[config.mk]
export PLATFORM = ihp-sg13g2
export DESIGN_NAME = fib_seq_gen
export DESIGN_NICKNAME = d
export VERILOG_FILES = /design/src/rtl/fib_pkg.sv /design/src/rtl/fib_step.sv /design/src/rtl/fib_seq_gen.sv
export SDC_FILE = /design/constraint.sdc
export NUM_CORES = 1
export LEC_CHECK = 0
export ABC_AREA = 1
export BUFFER_PORTS_ARGS = -buffer_cell sg13g2_buf_4
export CAP_MARGIN = 15
export CORE_UTILIZATION = 58
export CTS_CLUSTER_DIAMETER = 50
export DETAILED_ROUTE_END_ITERATION = 8
export PLACE_DENSITY = 0.85
export SYNTH_ARGS = -nofsm -noshare
export SYNTH_HDL_FRONTEND = slang
export SYNTH_SLANG_ARGS = --single-unit
[constraint.sdc]
create_clock -name clk -period 1.6 [get_ports clk]
set_input_delay 0.16 -clock clk [delete_from_list [all_inputs] [get_ports clk]]
set_output_delay 0.16 -clock clk [all_outputs]
set_load 0.005 [all_outputs]
[src/rtl/fib_pkg.sv]
// Shared types and constants for the Fibonacci sequence generator.
package fib_pkg;

    typedef enum logic [1:0] {
        IDLE = 2'd0,
        RUN  = 2'd1,
        OUT  = 2'd2
    } state_e;

    localparam logic MODE_SINGLE = 1'b0;
    localparam logic MODE_STREAM = 1'b1;

endpackage

[src/rtl/fib_step.sv]
// One Fibonacci advance: (a, b) -> (b, a+b) with sticky overflow propagation.
module fib_step #(
    parameter int unsigned WIDTH = 16
) (
    input  logic [WIDTH-1:0] a,
    input  logic [WIDTH-1:0] b,
    input  logic             a_ovf,
    input  logic             b_ovf,
    output logic [WIDTH-1:0] a_next_c,
    output logic [WIDTH-1:0] b_next_c,
    output logic             a_ovf_next_c,
    output logic             b_ovf_next_c
);

    logic [WIDTH:0] sum_c;

    // The sum may wrap once a flag is set; the flag, not the data, is authoritative.
    always_comb begin
        sum_c        = {1'b0, a} + {1'b0, b};
        a_next_c     = b;
        b_next_c     = sum_c[WIDTH-1:0];
        a_ovf_next_c = b_ovf;
        b_ovf_next_c = a_ovf | b_ovf | sum_c[WIDTH];
    end

endmodule

[src/rtl/fib_seq_gen.sv]
// Fibonacci generator: single-result or streamed F(0)..F(n) over valid/ready,
// with saturation and an overflow flag for terms wider than WIDTH.
module fib_seq_gen
    import fib_pkg::*;
#(
    parameter int unsigned WIDTH     = 16,
    parameter int unsigned IDX_WIDTH = 5
) (
    input  logic                 clk,
    input  logic                 reset,
    input  logic                 start,
    input  logic                 mode,
    input  logic [IDX_WIDTH-1:0] index,
    input  logic                 abort,
    output logic                 busy,
    output logic                 out_valid,
    input  logic                 out_ready,
    output logic [WIDTH-1:0]     out_data,
    output logic [IDX_WIDTH-1:0] out_index,
    output logic                 out_last,
    output logic                 overflow,
    output logic                 done
);

    state_e                state_q, state_d;
    logic [WIDTH-1:0]      a_q, a_d, b_q, b_d;
    logic                  a_ovf_q, a_ovf_d, b_ovf_q, b_ovf_d;
    logic [IDX_WIDTH-1:0]  k_q, k_d, n_q, n_d;
    logic                  mode_q, mode_d;

    logic                  busy_q, busy_d;
    logic                  out_valid_q, out_valid_d;
    logic [WIDTH-1:0]      out_data_q, out_data_d;
    logic [IDX_WIDTH-1:0]  out_index_q, out_index_d;
    logic                  out_last_q, out_last_d;
    logic                  overflow_q, overflow_d;
    logic                  done_q, done_d;

    logic                  is_last_c;
    logic                  advance_c;
    logic [WIDTH-1:0]      a_next_c, b_next_c;
    logic                  a_ovf_next_c, b_ovf_next_c;

    fib_step #(.WIDTH(WIDTH)) u_step (
        .a            (a_q),
        .b            (b_q),
        .a_ovf        (a_ovf_q),
        .b_ovf        (b_ovf_q),
        .a_next_c     (a_next_c),
        .b_next_c     (b_next_c),
        .a_ovf_next_c (a_ovf_next_c),
        .b_ovf_next_c (b_ovf_next_c)
    );

    // Next-state, datapath and registered-output computation.
    always_comb begin
        state_d   = state_q;
        a_d       = a_q;
        b_d       = b_q;
        a_ovf_d   = a_ovf_q;
        b_ovf_d   = b_ovf_q;
        k_d       = k_q;
        n_d       = n_q;
        mode_d    = mode_q;
        done_d    = 1'b0;
        advance_c = 1'b0;
        is_last_c = (mode_q == MODE_SINGLE) || (k_q == n_q);

        case (state_q)
            IDLE: begin
                if (start && !abort) begin
                    state_d = (mode == MODE_STREAM) ? OUT : RUN;
                    a_d     = '0;
                    b_d     = WIDTH'(1);
                    a_ovf_d = 1'b0;
                    b_ovf_d = 1'b0;
                    k_d     = '0;
                    n_d     = index;
                    mode_d  = mode;
                end
            end
            RUN: begin
                if (abort) begin
                    state_d = IDLE;
                end else if (k_q == n_q) begin
                    state_d = OUT;
                end else begin
                    advance_c = 1'b1;
                end
            end
            OUT: begin
                if (abort) begin
                    state_d = IDLE;
                end else if (out_ready) begin
                    if (is_last_c) begin
                        state_d = IDLE;
                        done_d  = 1'b1;
                    end else begin
                        advance_c = 1'b1;
                    end
                end
            end
            default: state_d = IDLE;
        endcase

        if (advance_c) begin
            a_d     = a_next_c;
            b_d     = b_next_c;
            a_ovf_d = a_ovf_next_c;
            b_ovf_d = b_ovf_next_c;
            k_d     = k_q + IDX_WIDTH'(1);
        end

        // Outputs mirror the state being entered so they are valid from a flop.
        busy_d      = (state_d != IDLE);
        out_valid_d = (state_d == OUT);
        out_data_d  = out_valid_d ? (a_ovf_d ? '1 : a_d) : '0;
        out_index_d = out_valid_d ? k_d : '0;
        out_last_d  = out_valid_d && ((mode_d == MODE_SINGLE) || (k_d == n_d));
        overflow_d  = out_valid_d && a_ovf_d;
    end

    always_ff @(posedge clk or negedge reset) begin
        if (!reset) begin
            state_q     <= IDLE;
            a_q         <= '0;
            b_q         <= '0;
            a_ovf_q     <= 1'b0;
            b_ovf_q     <= 1'b0;
            k_q         <= '0;
            n_q         <= '0;
            mode_q      <= MODE_SINGLE;
            busy_q      <= 1'b0;
            out_valid_q <= 1'b0;
            out_data_q  <= '0;
            out_index_q <= '0;
            out_last_q  <= 1'b0;
            overflow_q  <= 1'b0;
            done_q      <= 1'b0;
        end else begin
            state_q     <= state_d;
            a_q         <= a_d;
            b_q         <= b_d;
            a_ovf_q     <= a_ovf_d;
            b_ovf_q     <= b_ovf_d;
            k_q         <= k_d;
            n_q         <= n_d;
            mode_q      <= mode_d;
            busy_q      <= busy_d;
            out_valid_q <= out_valid_d;
            out_data_q  <= out_data_d;
            out_index_q <= out_index_d;
            out_last_q  <= out_last_d;
            overflow_q  <= overflow_d;
            done_q      <= done_d;
        end
    end

    assign busy      = busy_q;
    assign out_valid = out_valid_q;
    assign out_data  = out_data_q;
    assign out_index = out_index_q;
    assign out_last  = out_last_q;
    assign overflow  = overflow_q;
    assign done      = done_q;

endmodule

[ihp-sg13g2_excerpts/config.mk]
# Excerpt of ihp-sg13g2/config.mk
# The design's config.mk overrides what is set with ?=.
export DONT_USE_CELLS += \
sg13g2_lgcp_1 \
sg13g2_sighold \
sg13g2_slgcp_1 \
sg13g2_dfrbp_2
export CORE_MARGIN ?= 17.5
export PLACE_DENSITY ?= 0.65
export MIN_ROUTING_LAYER    ?= Metal2
export MAX_ROUTING_LAYER    ?= Metal5
[ihp-sg13g2_excerpts/tech.lef]
# Excerpt of ihp-sg13g2/lef/sg13g2_tech.lef
LAYER Metal1
  TYPE ROUTING ;
  DIRECTION HORIZONTAL ;
  PITCH 0.42 ;
  WIDTH 0.16 ;
END Metal1
LAYER Metal2
  TYPE ROUTING ;
  DIRECTION VERTICAL ;
  PITCH 0.48 ;
  WIDTH 0.20 ;
END Metal2
LAYER Metal3
  TYPE ROUTING ;
  DIRECTION HORIZONTAL ;
  PITCH 0.42 ;
  WIDTH 0.20 ;
END Metal3
LAYER Metal4
  TYPE ROUTING ;
  DIRECTION VERTICAL ;
  PITCH 0.48 ;
  WIDTH 0.20 ;
END Metal4
LAYER Metal5
  TYPE ROUTING ;
  DIRECTION HORIZONTAL ;
  PITCH 0.42 ;
  WIDTH 0.20 ;
END Metal5
# Excerpt of ihp-sg13g2/lef/sg13g2_stdcell.lef
SITE CoreSite
  CLASS CORE ;
  SIZE 0.48 BY 3.78 ;
END CoreSite
[ihp-sg13g2_excerpts/setRC.tcl]
# Excerpt of ihp-sg13g2/setRC.tcl
# kohm/um and pF/um, for estimates until the routed wires are extracted.
set_layer_rc -layer Metal2 -resistance 2.53519E-03 -capacitance 1.69121E-04
set_layer_rc -layer Metal3 -resistance 1.54329E-03 -capacitance 1.82832E-04
set_layer_rc -layer Metal4 -resistance 6.31424E-04 -capacitance 1.66454E-04
set_layer_rc -layer Metal5 -resistance 6.84051E-04 -capacitance 8.57431E-05
set_wire_rc -signal -resistance 2.07259E-03 -capacitance 1.73072E-04
set_wire_rc -clock -resistance 2.48603E-03 -capacitance 1.44812E-04
[ihp-sg13g2_excerpts/cells.lib]
/* Excerpt of the cell library that the flow read, with its values unchanged. It holds, for a
   selection of cell families, the type with the most instances after synthesis of run 1. It also
   covers part of the worst setup path after synthesis of run 1. Delay tables are given for some
   arcs of that path, cut to the rows and columns near its slews and loads. Further tables are
   examples, with their first few index points only. Everything else is left out. */
/* ihp-sg13g2/lib/sg13g2_stdcell_typ_1p20V_25C.lib */
library (sg13g2_stdcell_typ_1p20V_25C) {
  delay_model : table_lookup;
  capacitive_load_unit (1,pf);
  leakage_power_unit : "1pW";
  time_unit : "1ns";
  voltage_unit : "1V";
  input_threshold_pct_fall : 50;
  input_threshold_pct_rise : 50;
  nom_temperature : 25;
  nom_voltage : 1.2;
  output_threshold_pct_fall : 50;
  output_threshold_pct_rise : 50;
  slew_lower_threshold_pct_fall : 20;
  slew_lower_threshold_pct_rise : 20;
  slew_upper_threshold_pct_fall : 80;
  slew_upper_threshold_pct_rise : 80;
  operating_conditions (sg13g2_stdcell_typ_1p20V_25C) {
    process : 1;
    temperature : 25;
    voltage : 1.2;
  }
  power_lut_template (POWER_7x7ds1) {
    variable_1 : input_transition_time;
    variable_2 : total_output_net_capacitance;
  }
  lu_table_template (TIMING_DELAY_7x7ds1) {
    variable_1 : input_net_transition;
    variable_2 : total_output_net_capacitance;
  }
  power_lut_template (passive_POWER_7x1ds1) {
    variable_1 : input_transition_time;
  }
  cell (sg13g2_a21oi_1) {
    area : 9.072;
    cell_leakage_power : 114.477;
    pin (Y) {
      direction : "output";
      function : "!((A1*A2)+B1)";
    }
    pin (A1) {
      direction : "input";
      capacitance : 0.00301392;
    }
    pin (A2) {
      direction : "input";
      capacitance : 0.00304949;
    }
    pin (B1) {
      direction : "input";
      capacitance : 0.00287829;
    }
  }
  cell (sg13g2_dfrbpq_1) {
    area : 48.9888;
    cell_leakage_power : 510.516;
    pin (Q) {
      direction : "output";
      function : "IQ";
      timing () {
        related_pin : "CLK";
        timing_sense : non_unate;
        timing_type : rising_edge;
        cell_rise (TIMING_DELAY_7x7ds1) {
          index_1 ("0.0186, 0.0966");
          index_2 ("0.001, 0.0234");
          values ( \
            "0.156312, 0.221556", \
            "0.193883, 0.259702" \
          );
        }
      }
    }
    pin (CLK) {
      direction : "input";
      capacitance : 0.00276968;
      internal_power () {
        rise_power (passive_POWER_7x1ds1) {
          index_1 ("0.0186, 0.0966, 0.174");
          values ( \
            "0.0110468, 0.0106605, 0.0106869" \
          );
        }
      }
    }
    pin (D) {
      direction : "input";
      capacitance : 0.00141962;
    }
    pin (RESET_B) {
      direction : "input";
      capacitance : 0.00508666;
    }
    ff (IQ,IQN) {
      clear : "RESET_B'";
      clocked_on : "CLK";
      next_state : "D";
    }
  }
  cell (sg13g2_inv_1) {
    area : 5.4432;
    cell_leakage_power : 63.0032;
    pin (Y) {
      direction : "output";
      function : "!(A)";
    }
    pin (A) {
      direction : "input";
      capacitance : 0.00286745;
    }
  }
  cell (sg13g2_nand2_1) {
    area : 7.2576;
    cell_leakage_power : 81.2456;
    pin (Y) {
      direction : "output";
      function : "!(A*B)";
      internal_power () {
        related_pin : "B";
        rise_power (POWER_7x7ds1) {
          index_1 ("0.0186, 0.0966");
          index_2 ("0.001, 0.0234");
          values ( \
            "0.00191815, 0.00206323", \
            "0.00176814, 0.00192937" \
          );
        }
      }
    }
    pin (A) {
      direction : "input";
      capacitance : 0.00288593;
    }
    pin (B) {
      direction : "input";
      capacitance : 0.00297812;
    }
  }
  cell (sg13g2_nand2_2) {
    area : 10.8864;
    pin (Y) {
      direction : "output";
      function : "!(A*B)";
      timing () {
        related_pin : "A";
        timing_sense : negative_unate;
        timing_type : combinational;
        cell_fall (TIMING_DELAY_7x7ds1) {
          index_1 ("0.0186, 0.0966");
          index_2 ("0.001, 0.0468");
          values ( \
            "0.027759, 0.128487", \
            "0.0486642, 0.169885" \
          );
        }
      }
      timing () {
        related_pin : "B";
        timing_sense : negative_unate;
        timing_type : combinational;
        cell_fall (TIMING_DELAY_7x7ds1) {
          index_1 ("0.0186, 0.0966, 0.174");
          index_2 ("0.001, 0.0468");
          values ( \
            "0.0335398, 0.133185", \
            "0.0573555, 0.170153", \
            "0.0707263, 0.201703" \
          );
        }
      }
    }
    pin (A) {
      direction : "input";
      capacitance : 0.00559162;
    }
    pin (B) {
      direction : "input";
      capacitance : 0.00571313;
    }
  }
  cell (sg13g2_nor2_1) {
    area : 7.2576;
    cell_leakage_power : 82.9235;
    pin (Y) {
      direction : "output";
      function : "!(A+B)";
    }
    pin (A) {
      direction : "input";
      capacitance : 0.00304068;
    }
    pin (B) {
      direction : "input";
      capacitance : 0.00291906;
    }
  }
  cell (sg13g2_o21ai_1) {
    area : 9.072;
    pin (Y) {
      direction : "output";
      function : "!((A1+A2)*B1)";
      timing () {
        related_pin : "A1";
        timing_sense : negative_unate;
        timing_type : combinational;
        cell_rise (TIMING_DELAY_7x7ds1) {
          index_1 ("0.0186, 0.0966");
          index_2 ("0.001, 0.0234");
          values ( \
            "0.0668415, 0.223627", \
            "0.0953483, 0.256032" \
          );
        }
      }
    }
    pin (A1) {
      direction : "input";
      capacitance : 0.00337155;
    }
    pin (A2) {
      direction : "input";
      capacitance : 0.0033406;
    }
    pin (B1) {
      direction : "input";
      capacitance : 0.00320963;
    }
  }
}
* Cells and area after synthesis of run 1, for the excerpt's cell types
Instances and area:
- dfrbpq_1 | count 72, area 3527.2 sq um
- inv_1 | count 61, area 332.0 sq um
- nand2_1 | count 55, area 399.2 sq um
- nor2_1 | count 34, area 246.8 sq um
- a21oi_1 | count 27, area 244.9 sq um
- nand2_2 | count 20, area 217.7 sq um
- o21ai_1 | count 20, area 181.4 sq um
- types not in the excerpt (21) | count 104, area 1149.6 sq um
- all cells | count 393, area 6298.9 sq um

* Slew, load and delay along the worst setup path after synthesis of run 1
OpenSTA, ideal clock, no wires.
Launch: path type reg2reg, clock arrival at the launching flip-flop 0.0000 ns
Arc by arc:
- dfrbpq_1 | arc CLK -> Q, edge in and out rise -> rise, slew at the input 0.0000 ns, load capacitance 0.0171 pF, arc delay 0.1940 ns, output arrival 0.1940 ns
- nand2_2 | arc B -> Y, edge in and out rise -> fall, slew at the input 0.0788 ns, load capacitance 0.0089 pF, arc delay 0.0708 ns, output arrival 0.2648 ns
- o21ai_1 | arc A1 -> Y, edge in and out fall -> rise, slew at the input 0.0473 ns, load capacitance 0.0080 pF, arc delay 0.1270 ns, output arrival 0.3918 ns
- nand2_1 | arc A -> Y, edge in and out rise -> fall, slew at the input 0.1164 ns, load capacitance 0.0055 pF, arc delay 0.0800 ns, output arrival 0.4719 ns
- nand2_2 | arc A -> Y, edge in and out fall -> rise, slew at the input 0.0602 ns, load capacitance 0.0108 pF, arc delay 0.0473 ns, output arrival 0.5191 ns
- nand2_2 | arc A -> Y, edge in and out rise -> fall, slew at the input 0.0409 ns, load capacitance 0.0087 pF, arc delay 0.0517 ns, output arrival 0.5708 ns
- nand3_1 | arc A -> Y, edge in and out fall -> rise, slew at the input 0.0493 ns, load capacitance 0.0058 pF, arc delay 0.0504 ns, output arrival 0.6212 ns
- nand2_1 | arc A -> Y, edge in and out rise -> fall, slew at the input 0.0523 ns, load capacitance 0.0084 pF, arc delay 0.0737 ns, output arrival 0.6950 ns
- nand2_2 | arc A -> Y, edge in and out fall -> rise, slew at the input 0.0643 ns, load capacitance 0.0059 pF, arc delay 0.0399 ns, output arrival 0.7349 ns
- nand3_1 | arc A -> Y, edge in and out rise -> fall, slew at the input 0.0362 ns, load capacitance 0.0084 pF, arc delay 0.0954 ns, output arrival 0.8303 ns
- nand2_2 | arc A -> Y, edge in and out fall -> rise, slew at the input 0.0945 ns, load capacitance 0.0088 pF, arc delay 0.0538 ns, output arrival 0.8840 ns
- nand3_1 | arc A -> Y, edge in and out rise -> fall, slew at the input 0.0426 ns, load capacitance 0.0055 pF, arc delay 0.0798 ns, output arrival 0.9639 ns
- nand2_2 | arc A -> Y, edge in and out fall -> rise, slew at the input 0.0740 ns, load capacitance 0.0108 pF, arc delay 0.0514 ns, output arrival 1.0153 ns
- nand2_2 | arc A -> Y, edge in and out rise -> fall, slew at the input 0.0422 ns, load capacitance 0.0055 pF, arc delay 0.0446 ns, output arrival 1.0599 ns
- nand2_2 | arc A -> Y, edge in and out fall -> rise, slew at the input 0.0342 ns, load capacitance 0.0108 pF, arc delay 0.0394 ns, output arrival 1.0993 ns
- nand2_2 | arc A -> Y, edge in and out rise -> fall, slew at the input 0.0417 ns, load capacitance 0.0055 pF, arc delay 0.0444 ns, output arrival 1.1437 ns
- nand2_2 | arc A -> Y, edge in and out fall -> rise, slew at the input 0.0333 ns, load capacitance 0.0080 pF, arc delay 0.0348 ns, output arrival 1.1785 ns
- nand3_1 | arc A -> Y, edge in and out rise -> fall, slew at the input 0.0364 ns, load capacitance 0.0028 pF, arc delay 0.0612 ns, output arrival 1.2397 ns
- nand2_1 | arc A -> Y, edge in and out fall -> rise, slew at the input 0.0568 ns, load capacitance 0.0029 pF, arc delay 0.0394 ns, output arrival 1.2791 ns
- nand2_1 | arc A -> Y, edge in and out rise -> fall, slew at the input 0.0301 ns, load capacitance 0.0028 pF, arc delay 0.0415 ns, output arrival 1.3206 ns
- nand2_1 | arc A -> Y, edge in and out fall -> rise, slew at the input 0.0311 ns, load capacitance 0.0014 pF, arc delay 0.0273 ns, output arrival 1.3479 ns
At the end point: arrival time 1.3479 ns, required time 1.4825 ns, setup slack 0.1346 ns

==> results of run 1 <==
[power by group through the flow]
| stage | clock [W] | combinational [W] | sequential, W |
|---|---|---|---|
| after floorplan | 0 | 0.000238 | 0.00264 |
| after global placement | 0 | 0.000365 | 0.00264 |
| after CTS | 0.00127 | 0.000393 | 0.00263 |
| after detailed placement | 0 | 0.000379 | 0.00265 |
| final | 0.00125 | 0.000497 | 0.00264 |
| after global routing | 0.00134 | 0.000545 | 0.00264 |
[registers in the layout, indices dropped and copies added, names as in the netlist, 5 cells and up]
register	flops
k_q	5
out_data	16
out_index	5
a_q	16
b_q	16
n_q	5
[area by class of cell]
cell class / instances / share of cell area
Clock buffer: 17 / 0.04938
Clock inverter: 8 / 0.005487
Inverter: 63 / 0.04504
Multi-Input combinational cell: 247 / 0.3004
Sequential cell: 72 / 0.4472
Timing Repair Buffer: 108 / 0.1525
[placed cells by master (no fill, tap or decap), types with 2 or more instances in the layout]
master	count
nand2_1	46
buf_8	23
buf_1	53
dfrbpq_1	60
nor4_1	2
mux2_1	4
a21oi_1	23
a21oi_2	5
o21ai_1	20
nor2_2	6
nor2_1	31
and2_1	4
nand2b_1	10
nand2_2	29
xnor2_1	12
inv_2	2
buf_4	41
buf_2	7
inv_4	2
inv_1	67
nor2b_1	4
dfrbpq_2	12
nand3_1	21
xor2_1	6
nor3_2	2
a22oi_1	18
[worst max path at each step]
| stage | from | end | slack, ps |
|---|---|---|---|
| CTS | a_q[0]$_DFF_PN0_ | b_ovf_q$_DFFE_PN0P_ | -5 |
| global placement | k_q[0]$_DFF_PN0_ | out_last$_DFF_PN0_ | 30 |
| finish | a_q[0]$_DFF_PN0_ | b_q[15]$_DFFE_PN0P_ | -160 |
| global route | a_q[0]$_DFF_PN0_ | b_q[15]$_DFFE_PN0P_ | -300 |
| floorplan | b_q[0]$_DFFE_PN0P_ | b_ovf_q$_DFFE_PN0P_ | 130 |
| detailed placement | k_q[4]$_DFF_PN0_ | out_last$_DFF_PN0_ | -30 |
[routing by layer]
layer	share of wire	up-vias	track usage	wire length, microns
Metal5	0	-	0	0
Metal4	0.081	0	0.003859	969
Metal3	0.35	155	0.1104	4230
Metal2	0.57	1402	0.2289	6805
Metal1	-	1548	-	-
[cell families after synthesis]
logic type,after synthesis,share of synthesized area
buf+inv,74,0.07259
xor+xnor,18,0.04148
simple gates,159,0.2134
flops,72,0.5600
compound gates,66,0.1010
mux,4,0.01152
[per-stage QoR]
step	area [sq um]	setup TNS (ps)	util	instances	hold WS, ps
after detailed placement	7038	-49.60	0.6651	458	309.2
final	7936	-548.9	0.7500	515	25.95
after floorplan	6300	0	-	393	255.7
after CTS	7552	-5.265	0.7136	490	3.078
after global placement	7038	0	0.6651	458	305.6
after global routing	7936	-4146	0.7500	515	10.13
[critical path: stages (launching register included)]
cell	delay (ps)
dfrbpq_2	200
nand2_2	70
o21ai_1	160
nand2_1	140
nand2_2	70
nand2_2	60
nand3_1	80
nand3_1	120
nand2_2	60
nand3_1	110
nand2_2	60
nand2_2	60
nand2_2	40
nand2_2	50
nand2_2	40
nand2_2	60
nand2_2	50
nand2_2	50
nand2_2	30
nand3_1	80
nand2_1	50
[repair_timing]
action                     4_1_cts  5_1_grt
cloned                           0        0
gates resized for setup          6       44
pin swaps                        3       25
setup endpoints to repair        4       51
hold endpoints to repair         1        0
setup buffers                    6       25
hold buffers                     1        0
==> results by group, run 1 <==
GRT
  • Number of global-route vias before repair: 2791
  • Initial antenna violation count: 0
  • First-pass GRT wire length: 17730 microns
  • Total Routing Usage GR: 0.08184
  • GR Overflow Total: 0
  • Largest net degree at the start of global routing: 17

Floorplanning
  • Core footprint: 0.01058 sq mm
  • Ports: 37
  • Initial core utilization: 0.5953
  • Row cnt: 27
  • Die Height: 139.2 microns
  • # Taps: 0
  • Chip width: 139.2 microns
  • Die area: 0.01938 sq mm

Min path
  • Min-delay src: mode
  • Hold EP: state_q[0]$_DFF_PN0_
  • Worst Hold Path Cells: 2
  • Hold crit path type: input pin to flop

Drt
  • Vias after detailed routing: 3105
  • Antenna Violating Nets Remaining: 0
  • Vias per inst: 6.029
  • DRT Wirelength: 12010 microns
  • Initial DRT Pass Iterations: 4
  • 1st-iter DRT viols: 287
  • Wirelength per Cell: 23.31 microns
  • Drt drc: 0

Synth
  • Top-count cell post-synth: dfrbpq_1
  • Yosys warns: 1
  • Mean Syn Cell Area: 16.03 sq um
  • Register area share after synthesis: 0.5600
  • Cell taking the most area after synthesis: dfrbpq_1
  • Mapped Cells: 393
  • Largest cells by area after synthesis: dfrbpq_1 56%, nand2_1 6.3%, inv_1 5.3%, nor2_1 3.9%, a21oi_1 3.9%
  • Area share of the largest cell type after synthesis: 0.5600
  • Ys flop type: dfrbpq_1
  • Post-synth top cells: 72 x dfrbpq_1, 61 x inv_1, 55 x nand2_1
  • Library cells used by synthesis: 28
  • Syn nets: 404
  • FF+latch count, synth: 72
  • Synthesized cell area: 0.006300 sq mm

Finish
  • Diodes inserted: 0
  • P&R area growth vs syn: 25.98%
  • Register area: 0.003549 sq mm
  • Share of layout cells above drive strength 1: 0.2524
  • Multi-input logic area: 0.002384 sq mm
  • Nets@finish: 520
  • FILL cells: 415

Critical path
  • FF-to-FF Start: a_q[0]$_DFF_PN0_
  • Crit end category: flop
  • WS Path Type: flop to flop
  • Critical Path Source Type: flop
  • CP max FO: 3
  • Capturing point of the worst reg2reg path: b_q[15]$_DFFE_PN0P_
  • Reg-to-reg slack, setup: -160 ps
  • Worst endpoint required time: 1810 ps
  • CP arrival: 1970 ps
  • R2r worst-path depth: 20

Pwr
  • Sequential Power Share: 0.602
  • Worst VDD drop: 5485 uV
  • NetSw: 0.0007945 W
  • Final Power: 0.004382 W
  • Clock power frac: 0.285
  • P_leak: 233.3 nW
  • PD cells: 552.2 mW/mm^2
  • Internal power: 0.003588 W
  • Net Sw Frac: 0.1813
  • Logic pwr share: 0.113

STA
  • Endpoints failing setup: 12
  • Minimum clock period: 1757 ps
  • Worst-Margin Slew: 239.4 ps
  • RSZ-0062 raised after global routing: true
  • Slew margin rel.: 0.9045
  • Max-fanout violation count: 1
  • Tcrit/Tclk final: 1.098
  • Setup ws final: -157.0 ps
  • Final Hold Viols: 0
  • Max Clk Rate: 0.5691 GHz
  • Clk_skew: 6.569 ps
  • Slew Limit Fails: 0

Place
  • Worst slack, placed: -26.14 ps
  • Final Wtd Congestion: 0.4723
  • Number of port buffers: 36
  • Detailed Place HPWL: 8023 microns

Clocking
  • Clock transition at path regs: 30 ps
  • Maximum clock insertion buffer count: 2
  • CTS Buf Count: 17
  • CTS tree: built
  • Worst-Skew Late Latency: 330 ps
  • H-tree depth: 4
  • Clk root buf: buf_4
  • Sink Count: 72

Outcome
  • Outcome: finished with violations
  • Failing checks: max-fanout violations, negative setup slack

Flow run
  • Max Cap Viol: 0
(Power assumes the default switching activity.)
==> run 2, diff against run 1 <==
ABC_AREA = not set   (was 1)
CORE_MARGIN = 22   (was not set)
CORE_UTILIZATION = 59   (was 58)
CTS_BUF_LIST = sg13g2_buf_4 sg13g2_buf_8   (was not set)
==> results by group, run 2 <==
Synth
  • Multiplexer share of the synthesized area: 0.01982 (+0.008300)
  • Area share of the largest cell type after synthesis: 0.4817 (-0.07829)
  • Ys flop type: dfrbpq_1
  • Post-synthesis simple-gate area fraction: 0.2223 (+0.008812)
  • Mean Syn Cell Area: 15.99 sq um (-0.25%)
  • Compound-Gate Fraction of Synth Area: 0.1350 (+0.03401)
  • Largest cells by area after synthesis: dfrbpq_1 48%, a21oi_1 6.6%, nand2_1 4.3%, o21ai_1 4.2%, xor2_1 3.6%
  • Post-synth top cells: 72 x dfrbpq_1, 53 x a21oi_1, 43 x nand2_1
  • Yosys warns: 1 (unchanged)
  • Mapped Cells: 458 (+17%)
  • Synthesized cell area: 0.007323 sq mm (+16%)
  • Register area share after synthesis: 0.4817 (-0.07829)
  • Library cells used by synthesis: 33 (+18%)
  • Main combinational cell family by area after synthesis: simple AND/OR/NAND/NOR gates
  • Xor/xnor cell area share of the yosys netlist: 0.05154 (+0.01006)
  • Cell taking the most area after synthesis: dfrbpq_1
  • Syn nets: 469 (+16%)
  • Top-count cell post-synth: dfrbpq_1
  • FF+latch count, synth: 72 (unchanged)

Finish
  • Most common cell after layout, fill and taps aside: buf_1
  • Nets@finish: 585 (+13%)
  • Most frequent cells in the layout: 73 x buf_1, 63 x dfrbpq_1, 43 x a21oi_1, 40 x inv_1, 39 x buf_4
  • Share of layout cells above drive strength 1: 0.2069 (-0.04553)
  • Post-route cell area: 0.008872 sq mm (+12%)
  • Final core utilization: 0.7300 (-0.02004)
  • P&R area growth vs syn: 21.16%
  • Diodes inserted: 0 (unchanged)

Clocking
  • Clock transition at path regs: 30 ps (about the same)
  • Clk root buf: buf_4
  • CTS tree: built
  • Worst-Skew Late Latency: 340 ps (about the same)
  • CTS Buf Count: 17 (unchanged)
  • H-tree depth: 4 (unchanged)
  • Maximum clock insertion buffer count: 2 (unchanged)
  • Sink Count: 72 (unchanged)

GRT
  • Number of global-route vias before repair: 3452 (+24%)
  • First-pass GRT wire length: 21150 microns (+19%)
  • GR Overflow Total: 0 (unchanged)
  • Largest net degree at the start of global routing: 17 (unchanged)
  • Total Routing Usage GR: 0.07679 (-0.005057)
  • Initial antenna violation count: 0 (unchanged)

STA
  • Slew Limit Fails: 0 (unchanged)
  • Worst-Margin Slew: 245.5 ps (+6.182 ps)
  • Endpoints failing setup: 3 (-9)
  • Slew margin rel.: 0.9021 (-0.002465)
  • Minimum clock period: 1663 ps (-93.71 ps)
  • Max Clk Rate: 0.6012 GHz (+5.6%)
  • Clk_skew: 7.171 ps (+0.6022 ps)
  • RSZ-0062 raised after global routing: true
  • Tcrit/Tclk final: 1.040 (-0.05857)
  • Final Hold Viols: 0 (unchanged)
  • Max-fanout violation count: 1 (unchanged)
  • Setup ws final: -63.33 ps (+93.71 ps)

Pwr
  • Final Power: 0.004387 W (+0.11%)
  • Worst VDD drop: 10470 uV (+91%)
  • P_leak: 278.6 nW (+19%)
  • PD cells: 494.5 mW/mm^2 (-10%)

Drt
  • 1st-iter DRT viols: 343 (+20%)
  • Vias after detailed routing: 3726 (+20%)
  • Drt drc: 0 (unchanged)
  • Wirelength per Cell: 24.83 microns (+6.5%)
  • Initial DRT Pass Iterations: 4 (unchanged)
  • Vias per inst: 6.424 (+6.6%)
  • DRT Wirelength: 14400 microns (+20%)
  • Antenna Violating Nets Remaining: 0 (unchanged)

Place
  • Final Wtd Congestion: 0.4789 (+1.4%)
  • Number of port buffers: 36 (unchanged)
  • Cell Area, Placed: 0.007972 sq mm (+13%)
  • Detailed Place HPWL: 9782 microns (+22%)

Critical path
  • R2r worst-path depth: 9 (-55%)
  • Crit path from: b_q[8]$_DFFE_PN0P_
  • Critical Path Source Type: flop
  • Worst endpoint required time: 1790 ps (-20 ps)
  • Slowest CP cell: dfrbpq_1
  • Bufs and invs on worst path: 1 (+1)
  • Worst path depth: 9 (-55%)
  • CP arrival: 1860 ps (-110 ps)
  • CP top delay family: simple AND/OR/NAND/NOR gates
  • Crit end category: flop
  • FF-to-FF Start: b_q[8]$_DFFE_PN0P_
  • CP max FO: 5 (+2)
  • Crit path top cell by count: nor4_2
  • Sequence of cells on the critical path: and2_1 -> nor4_2 -> nand3_1 -> nor4_2 -> a221oi_1 -> buf_2 -> nor4_1 -> or4_1 -> nand4_1
  • CP max stage delay: 220 ps (+20 ps)
  • WS Path Type: flop to flop

Floorplanning
  • Chip width: 155.4 microns (+12%)
  • Die Height: 155.4 microns (+12%)
  • Ports: 37 (unchanged)
  • Initial core utilization: 0.6025 (+0.007142)
  • Row cnt: 29 (+7.4%)
  • Die area: 0.02415 sq mm (+25%)
  • Core footprint: 0.01215 sq mm (+15%)
  • # Taps: 0 (unchanged)

Outcome
  • Failing checks: max-fanout violations, negative setup slack
  • Outcome: finished with violations

Flow run
  • Max Cap Viol: 0 (unchanged)

Min path
  • Hold crit path type: input pin to asynchronous set/reset pin
run 2: cell count changes in the layout (fill, tap and decap cells not counted), sizes merged, moves of 12 or more:
| cell | delta |
|---|---|
| inv | -30 |
| o21ai | +14 |
| nor4 | +12 |
| xor2 | +12 |
| a21oi | +25 |
| nand2 | -32 |
| and3 | +14 |
| buf | +27 |
| a22oi | -12 |
run 2: final timing paths:
path	endpoint	slack [ps]
min reg2reg	b_q[5]$_DFFE_PN0P_	330
max reg2reg	b_q[15]$_DFFE_PN0P_	-60
min	out_data[11]$_DFF_PN0_	40
max in group asynchronous	busy$_DFF_PN0_	1100
max	b_q[15]$_DFFE_PN0P_	-60
min in group clk	mode_q$_DFF_PN0_	40
run 2: metal layers:
metal / track usage / share of wire / wire [microns] / up-vias
Metal3: 0.1089 / 0.39 / 5674 / 183
Metal1: - / - / - / 1849
Metal5: 0 / 0 / 0 / -
Metal2: 0.2102 / 0.54 / 7723 / 1694
Metal4: 0.0007678 / 0.070 / 1003 / 0
run 2: worst reg2reg max path: cells and delay by family (launching register included):
kind                   cells  stage delay [ps]
AND/OR/NAND/NOR            7             1030
flip-flops                 1              220
AO/OA/AOI/OAI              1              150
buffers and inverters      1              120
run 2: final cells by class:
cell class / count / area [sq um]
Clock buffer: 17 / 391.9
Clock inverter: 8 / 43.55
Fill cell: 484 / 3282
Inverter: 33 / 181.4
Multi-Input combinational cell: 314 / 3302
Sequential cell: 72 / 3544
Timing Repair Buffer: 136 / 1410
run 2: what timing repair did:
item / in CTS / in global routing
hold endpoints to repair: 1 / 1
setup buffers: 4 / 20
setup endpoints to repair: 23 / 44
pin swaps: 5 / 26
hold buffers: 1 / 1
resized for setup: 8 / 52
run 2: report_power, final:
| part | switching [W] | total (W) | internal, W |
|---|---|---|---|
| Combinational | 0.000286 | 0.000506 | 0.000220 |
| Sequential | 0.0000500 | 0.00261 | 0.00256 |
| Clock | 0.000503 | 0.00127 | 0.000769 |
| Total | 0.000839 | 0.00439 | 0.00355 |
run 2: cell families (layout without fill, tap and decap cells):
family / after synthesis / in the layout
AOI/OAI and AO/OA: 103 / 103
xor gates and xnor gates: 26 / 26
buffers and inverters: 72 / 194
DFF: 72 / 72
muxes: 8 / 8
and+or+nand+nor: 177 / 177
run 2: through the flow:
step	cells	hold WS [ps]	TNS, ps	setup slack, ps
finish	580	41.08	-122.7	-63.33
global route	580	4.189	-1351	-157.1
CTS	560	2.932	0	3.528
detailed placement	530	320.1	-1017	-93.69
global placement	530	302.3	0	23.45
floorplan	458	221.4	0	49.82
==> run 3, diff against run 2 <==
PLACE_DENSITY = not set   (was 0.85)
PLACE_DENSITY_LB_ADDON = 0.25   (was not set)
SETUP_SLACK_MARGIN = 0.2   (was not set)
clock period = 1.7 ns   (was 1.6 ns; I/O delays follow)
==> results by group, run 3 (synthesis results as in run 2) <==
Outcome
  • Outcome: finished with violations
  • Failing checks: max-fanout violations

Floorplanning
  • Die area: 0.02415 sq mm (unchanged)
  • # Taps: 0 (unchanged)
  • Row cnt: 29 (unchanged)
  • Ports: 37 (unchanged)
  • Chip width: 155.4 microns (unchanged)
  • Initial core utilization: 0.6025 (unchanged)
  • Core footprint: 0.01215 sq mm (unchanged)
  • Die Height: 155.4 microns (unchanged)

Clocking
  • H-tree depth: 4 (unchanged)
  • CTS tree: built
  • Sink Count: 72 (unchanged)
  • Clock transition at path regs: 30 ps (about the same)
  • Clk root buf: buf_4
  • Worst-Skew Late Latency: 340 ps (about the same)
  • Maximum clock insertion buffer count: 2 (unchanged)
  • CTS Buf Count: 17 (unchanged)

Critical path
  • Slowest CP cell: dfrbpq_1
  • Sequence of cells on the critical path: xor2_1 -> nor2_1 -> a221oi_1 -> buf_1 -> nand4_1 -> nor2_1 -> mux2_2 -> xor2_1 -> nand4_1 -> a21oi_1
  • FF-to-FF Start: n_q[0]$_DFF_PN0_
  • CP max FO: 3 (-2)
  • Reg-to-reg slack, setup: 50 ps (+120 ps)
  • Bufs and invs on worst path: 1 (unchanged)
  • R2r worst-path depth: 10 (+1)
  • Crit end category: flop
  • CP max stage delay: 220 ps (about the same)
  • CP top delay family: simple AND/OR/NAND/NOR gates
  • Critical Path Source Type: flop
  • Worst endpoint required time: 1910 ps (+120 ps)
  • CP arrival: 1860 ps (about the same)
  • Crit path from: n_q[0]$_DFF_PN0_
  • Capturing point of the worst reg2reg path: out_last$_DFF_PN0_
  • WS Path Type: flop to flop
  • End of the critical path: out_last$_DFF_PN0_
  • Worst path depth: 10 (+1)

Drt
  • Wire length on Metal2: 8261 microns (+7.0%)
  • Initial DRT Pass Iterations: 6 (+2)
  • Vias after detailed routing: 3706 (-0.54%)
  • Vias per inst: 6.292 (-2.1%)
  • Drt drc: 0 (unchanged)
  • Routed wl Metal3: 5807 microns (+2.3%)
  • DR WL Metal4: 620 microns (-38%)
  • Wirelength per Cell: 24.94 microns (+0.43%)
  • Antenna Violating Nets Remaining: 0 (unchanged)
  • DRT Wirelength: 14690 microns (+2.0%)
  • 1st-iter DRT viols: 233 (-32%)

STA
  • Clk_skew: 7.349 ps (+0.1775 ps)
  • Setup ws final: 53.79 ps (+117.1 ps)
  • Max-fanout violation count: 1 (unchanged)
  • TNS Setup: 0 ps (+122.7 ps)
  • Slew margin rel.: 0.8909 (-0.01121)
  • RSZ-0062 raised after global routing: true
  • Tcrit/Tclk final: 0.9684 (-0.07122)
  • Worst-Margin Slew: 273.7 ps (+28.10 ps)
  • Slew Limit Fails: 0 (unchanged)
  • Endpoints failing setup: 0 (-3)
  • Minimum clock period: 1646 ps (-17.12 ps)
  • Final Hold Viols: 0 (unchanged)
  • Max Clk Rate: 0.6075 GHz (+1.0%)

Pwr
  • PD cells: 456.3 mW/mm^2 (-7.7%)
  • Final Power: 0.004111 W (-6.3%)
  • P_leak: 262.1 nW (-5.9%)
  • Worst VDD drop: 6816 uV (-35%)

Finish
  • Post-route cell area: 0.009009 sq mm (+1.5%)
  • Multi-input logic area: 0.003342 sq mm (+1.2%)
  • Most common cell after layout, fill and taps aside: buf_1
  • Most frequent cells in the layout: 83 x buf_1, 54 x dfrbpq_1, 42 x a21oi_1, 41 x inv_1, 41 x buf_4
  • FILL cells: 529 (+9.3%)
  • Nets@finish: 594 (+1.5%)
  • Diodes inserted: 0 (unchanged)
  • Register area: 0.003560 sq mm (+0.46%)
  • P&R area growth vs syn: 23.02%
  • Share of layout cells above drive strength 1: 0.2275 (+0.02061)

Place
  • Number of port buffers: 36 (unchanged)
  • Final Wtd Congestion: 0.4814 (+0.52%)
  • Detailed Place HPWL: 10160 microns (+3.9%)
  • Worst slack, placed: -71.86 ps (+21.83 ps)
  • Cell Area, Placed: 0.007853 sq mm (-1.5%)

GRT
  • GR Overflow Total: 0 (unchanged)
  • Largest net degree at the start of global routing: 17 (unchanged)
  • Total Routing Usage GR: 0.08182 (+0.005036)
  • First-pass GRT wire length: 22490 microns (+6.3%)
  • Number of global-route vias before repair: 3601 (+4.3%)
  • Initial antenna violation count: 0 (unchanged)

Flow run
  • Max Cap Viol: 0 (unchanged)

Min path
  • Hold crit path type: input pin to flop
  • Min-delay src: out_ready
-- run 3: cell types whose count changed in the layout (fill, tap and decap cells not counted), moves of 2 or more --
| cell | before | now |
|---|---|---|
| buf_2 | 17 | 14 |
| nor2_1 | 33 | 31 |
| dfrbpq_2 | 9 | 18 |
| buf_1 | 73 | 83 |
| nor2_2 | 2 | 4 |
| nor4_1 | 6 | 4 |
| dfrbpq_1 | 63 | 54 |
| nor4_2 | 8 | 10 |
| buf_4 | 39 | 41 |
-- run 3: how the worst min path moves through the flow --
| stage | end | slack [ps] | cells past startpoint |
|---|---|---|---|
| 3_3_place_gp | b_q[1]$_DFFE_PN0P_ | 310 | 1 |
| 6_report | done$_DFF_PN0_ | 20 | 3 |
| 5_1_grt | done$_DFF_PN0_ | 4 | 3 |
| 4_1_cts | done$_DFF_PN0_ | 2 | 3 |
| 3_5_place_dp | b_q[1]$_DFFE_PN0P_ | 320 | 1 |
| 2_1_floorplan | done$_DFF_PN0_ | 230 | 1 |
-- run 3: layout make-up --
type / count / share of cell area
flip-flops and latches: 72 / 0.3952
inverters: 33 / 0.01994
clock buffers: 17 / 0.04350
repair buffers: 145 / 0.1656
clock inverters: 8 / 0.004834
multi-input cells: 314 / 0.3710
-- run 3: repair_timing --
item | CTS | global route
endpoints found under the hold margin | 1 | 0
pin swaps | 21 | 40
setup buffers | 24 | 23
setup endpoints to repair | 50 | 53
cloned | 0 | 0
hold buffers | 1 | 0
gates resized for setup | 37 | 42
-- run 3: power by group --
part / internal (W) / total, W / switching (W)
registers: 0.00241 / 0.00246 / 0.0000470
clock network: 0.000723 / 0.00119 / 0.000469
logic: 0.000197 / 0.000461 / 0.000263
total: 0.00333 / 0.00411 / 0.000779
-- run 3: layer usage --
layer | vias up | track usage | share of wire
Metal5 | - | 0 | 0
Metal1 | 1871 | - | -
Metal2 | 1713 | 0.2236 | 0.56
Metal4 | 0 | 0.001344 | 0.042
Metal3 | 122 | 0.1159 | 0.40
-- run 3: through the flow --
stage,hold WS [ps],instances,utilization
floorplan,231.4,458,-
CTS,1.677,566,0.7095
finish,16.15,589,0.7412
detailed placement,319.3,516,0.6461
global placement,314.0,516,0.6461
global route,4.440,589,0.7412
-- run 3: worst register-to-register path: stages (launching register included) --
cell	delay, ps
dfrbpq_1	220
xor2_1	120
nor2_1	60
a221oi_1	200
buf_1	120
nand4_1	150
nor2_1	100
mux2_2	210
xor2_1	90
nand4_1	170
a21oi_1	100
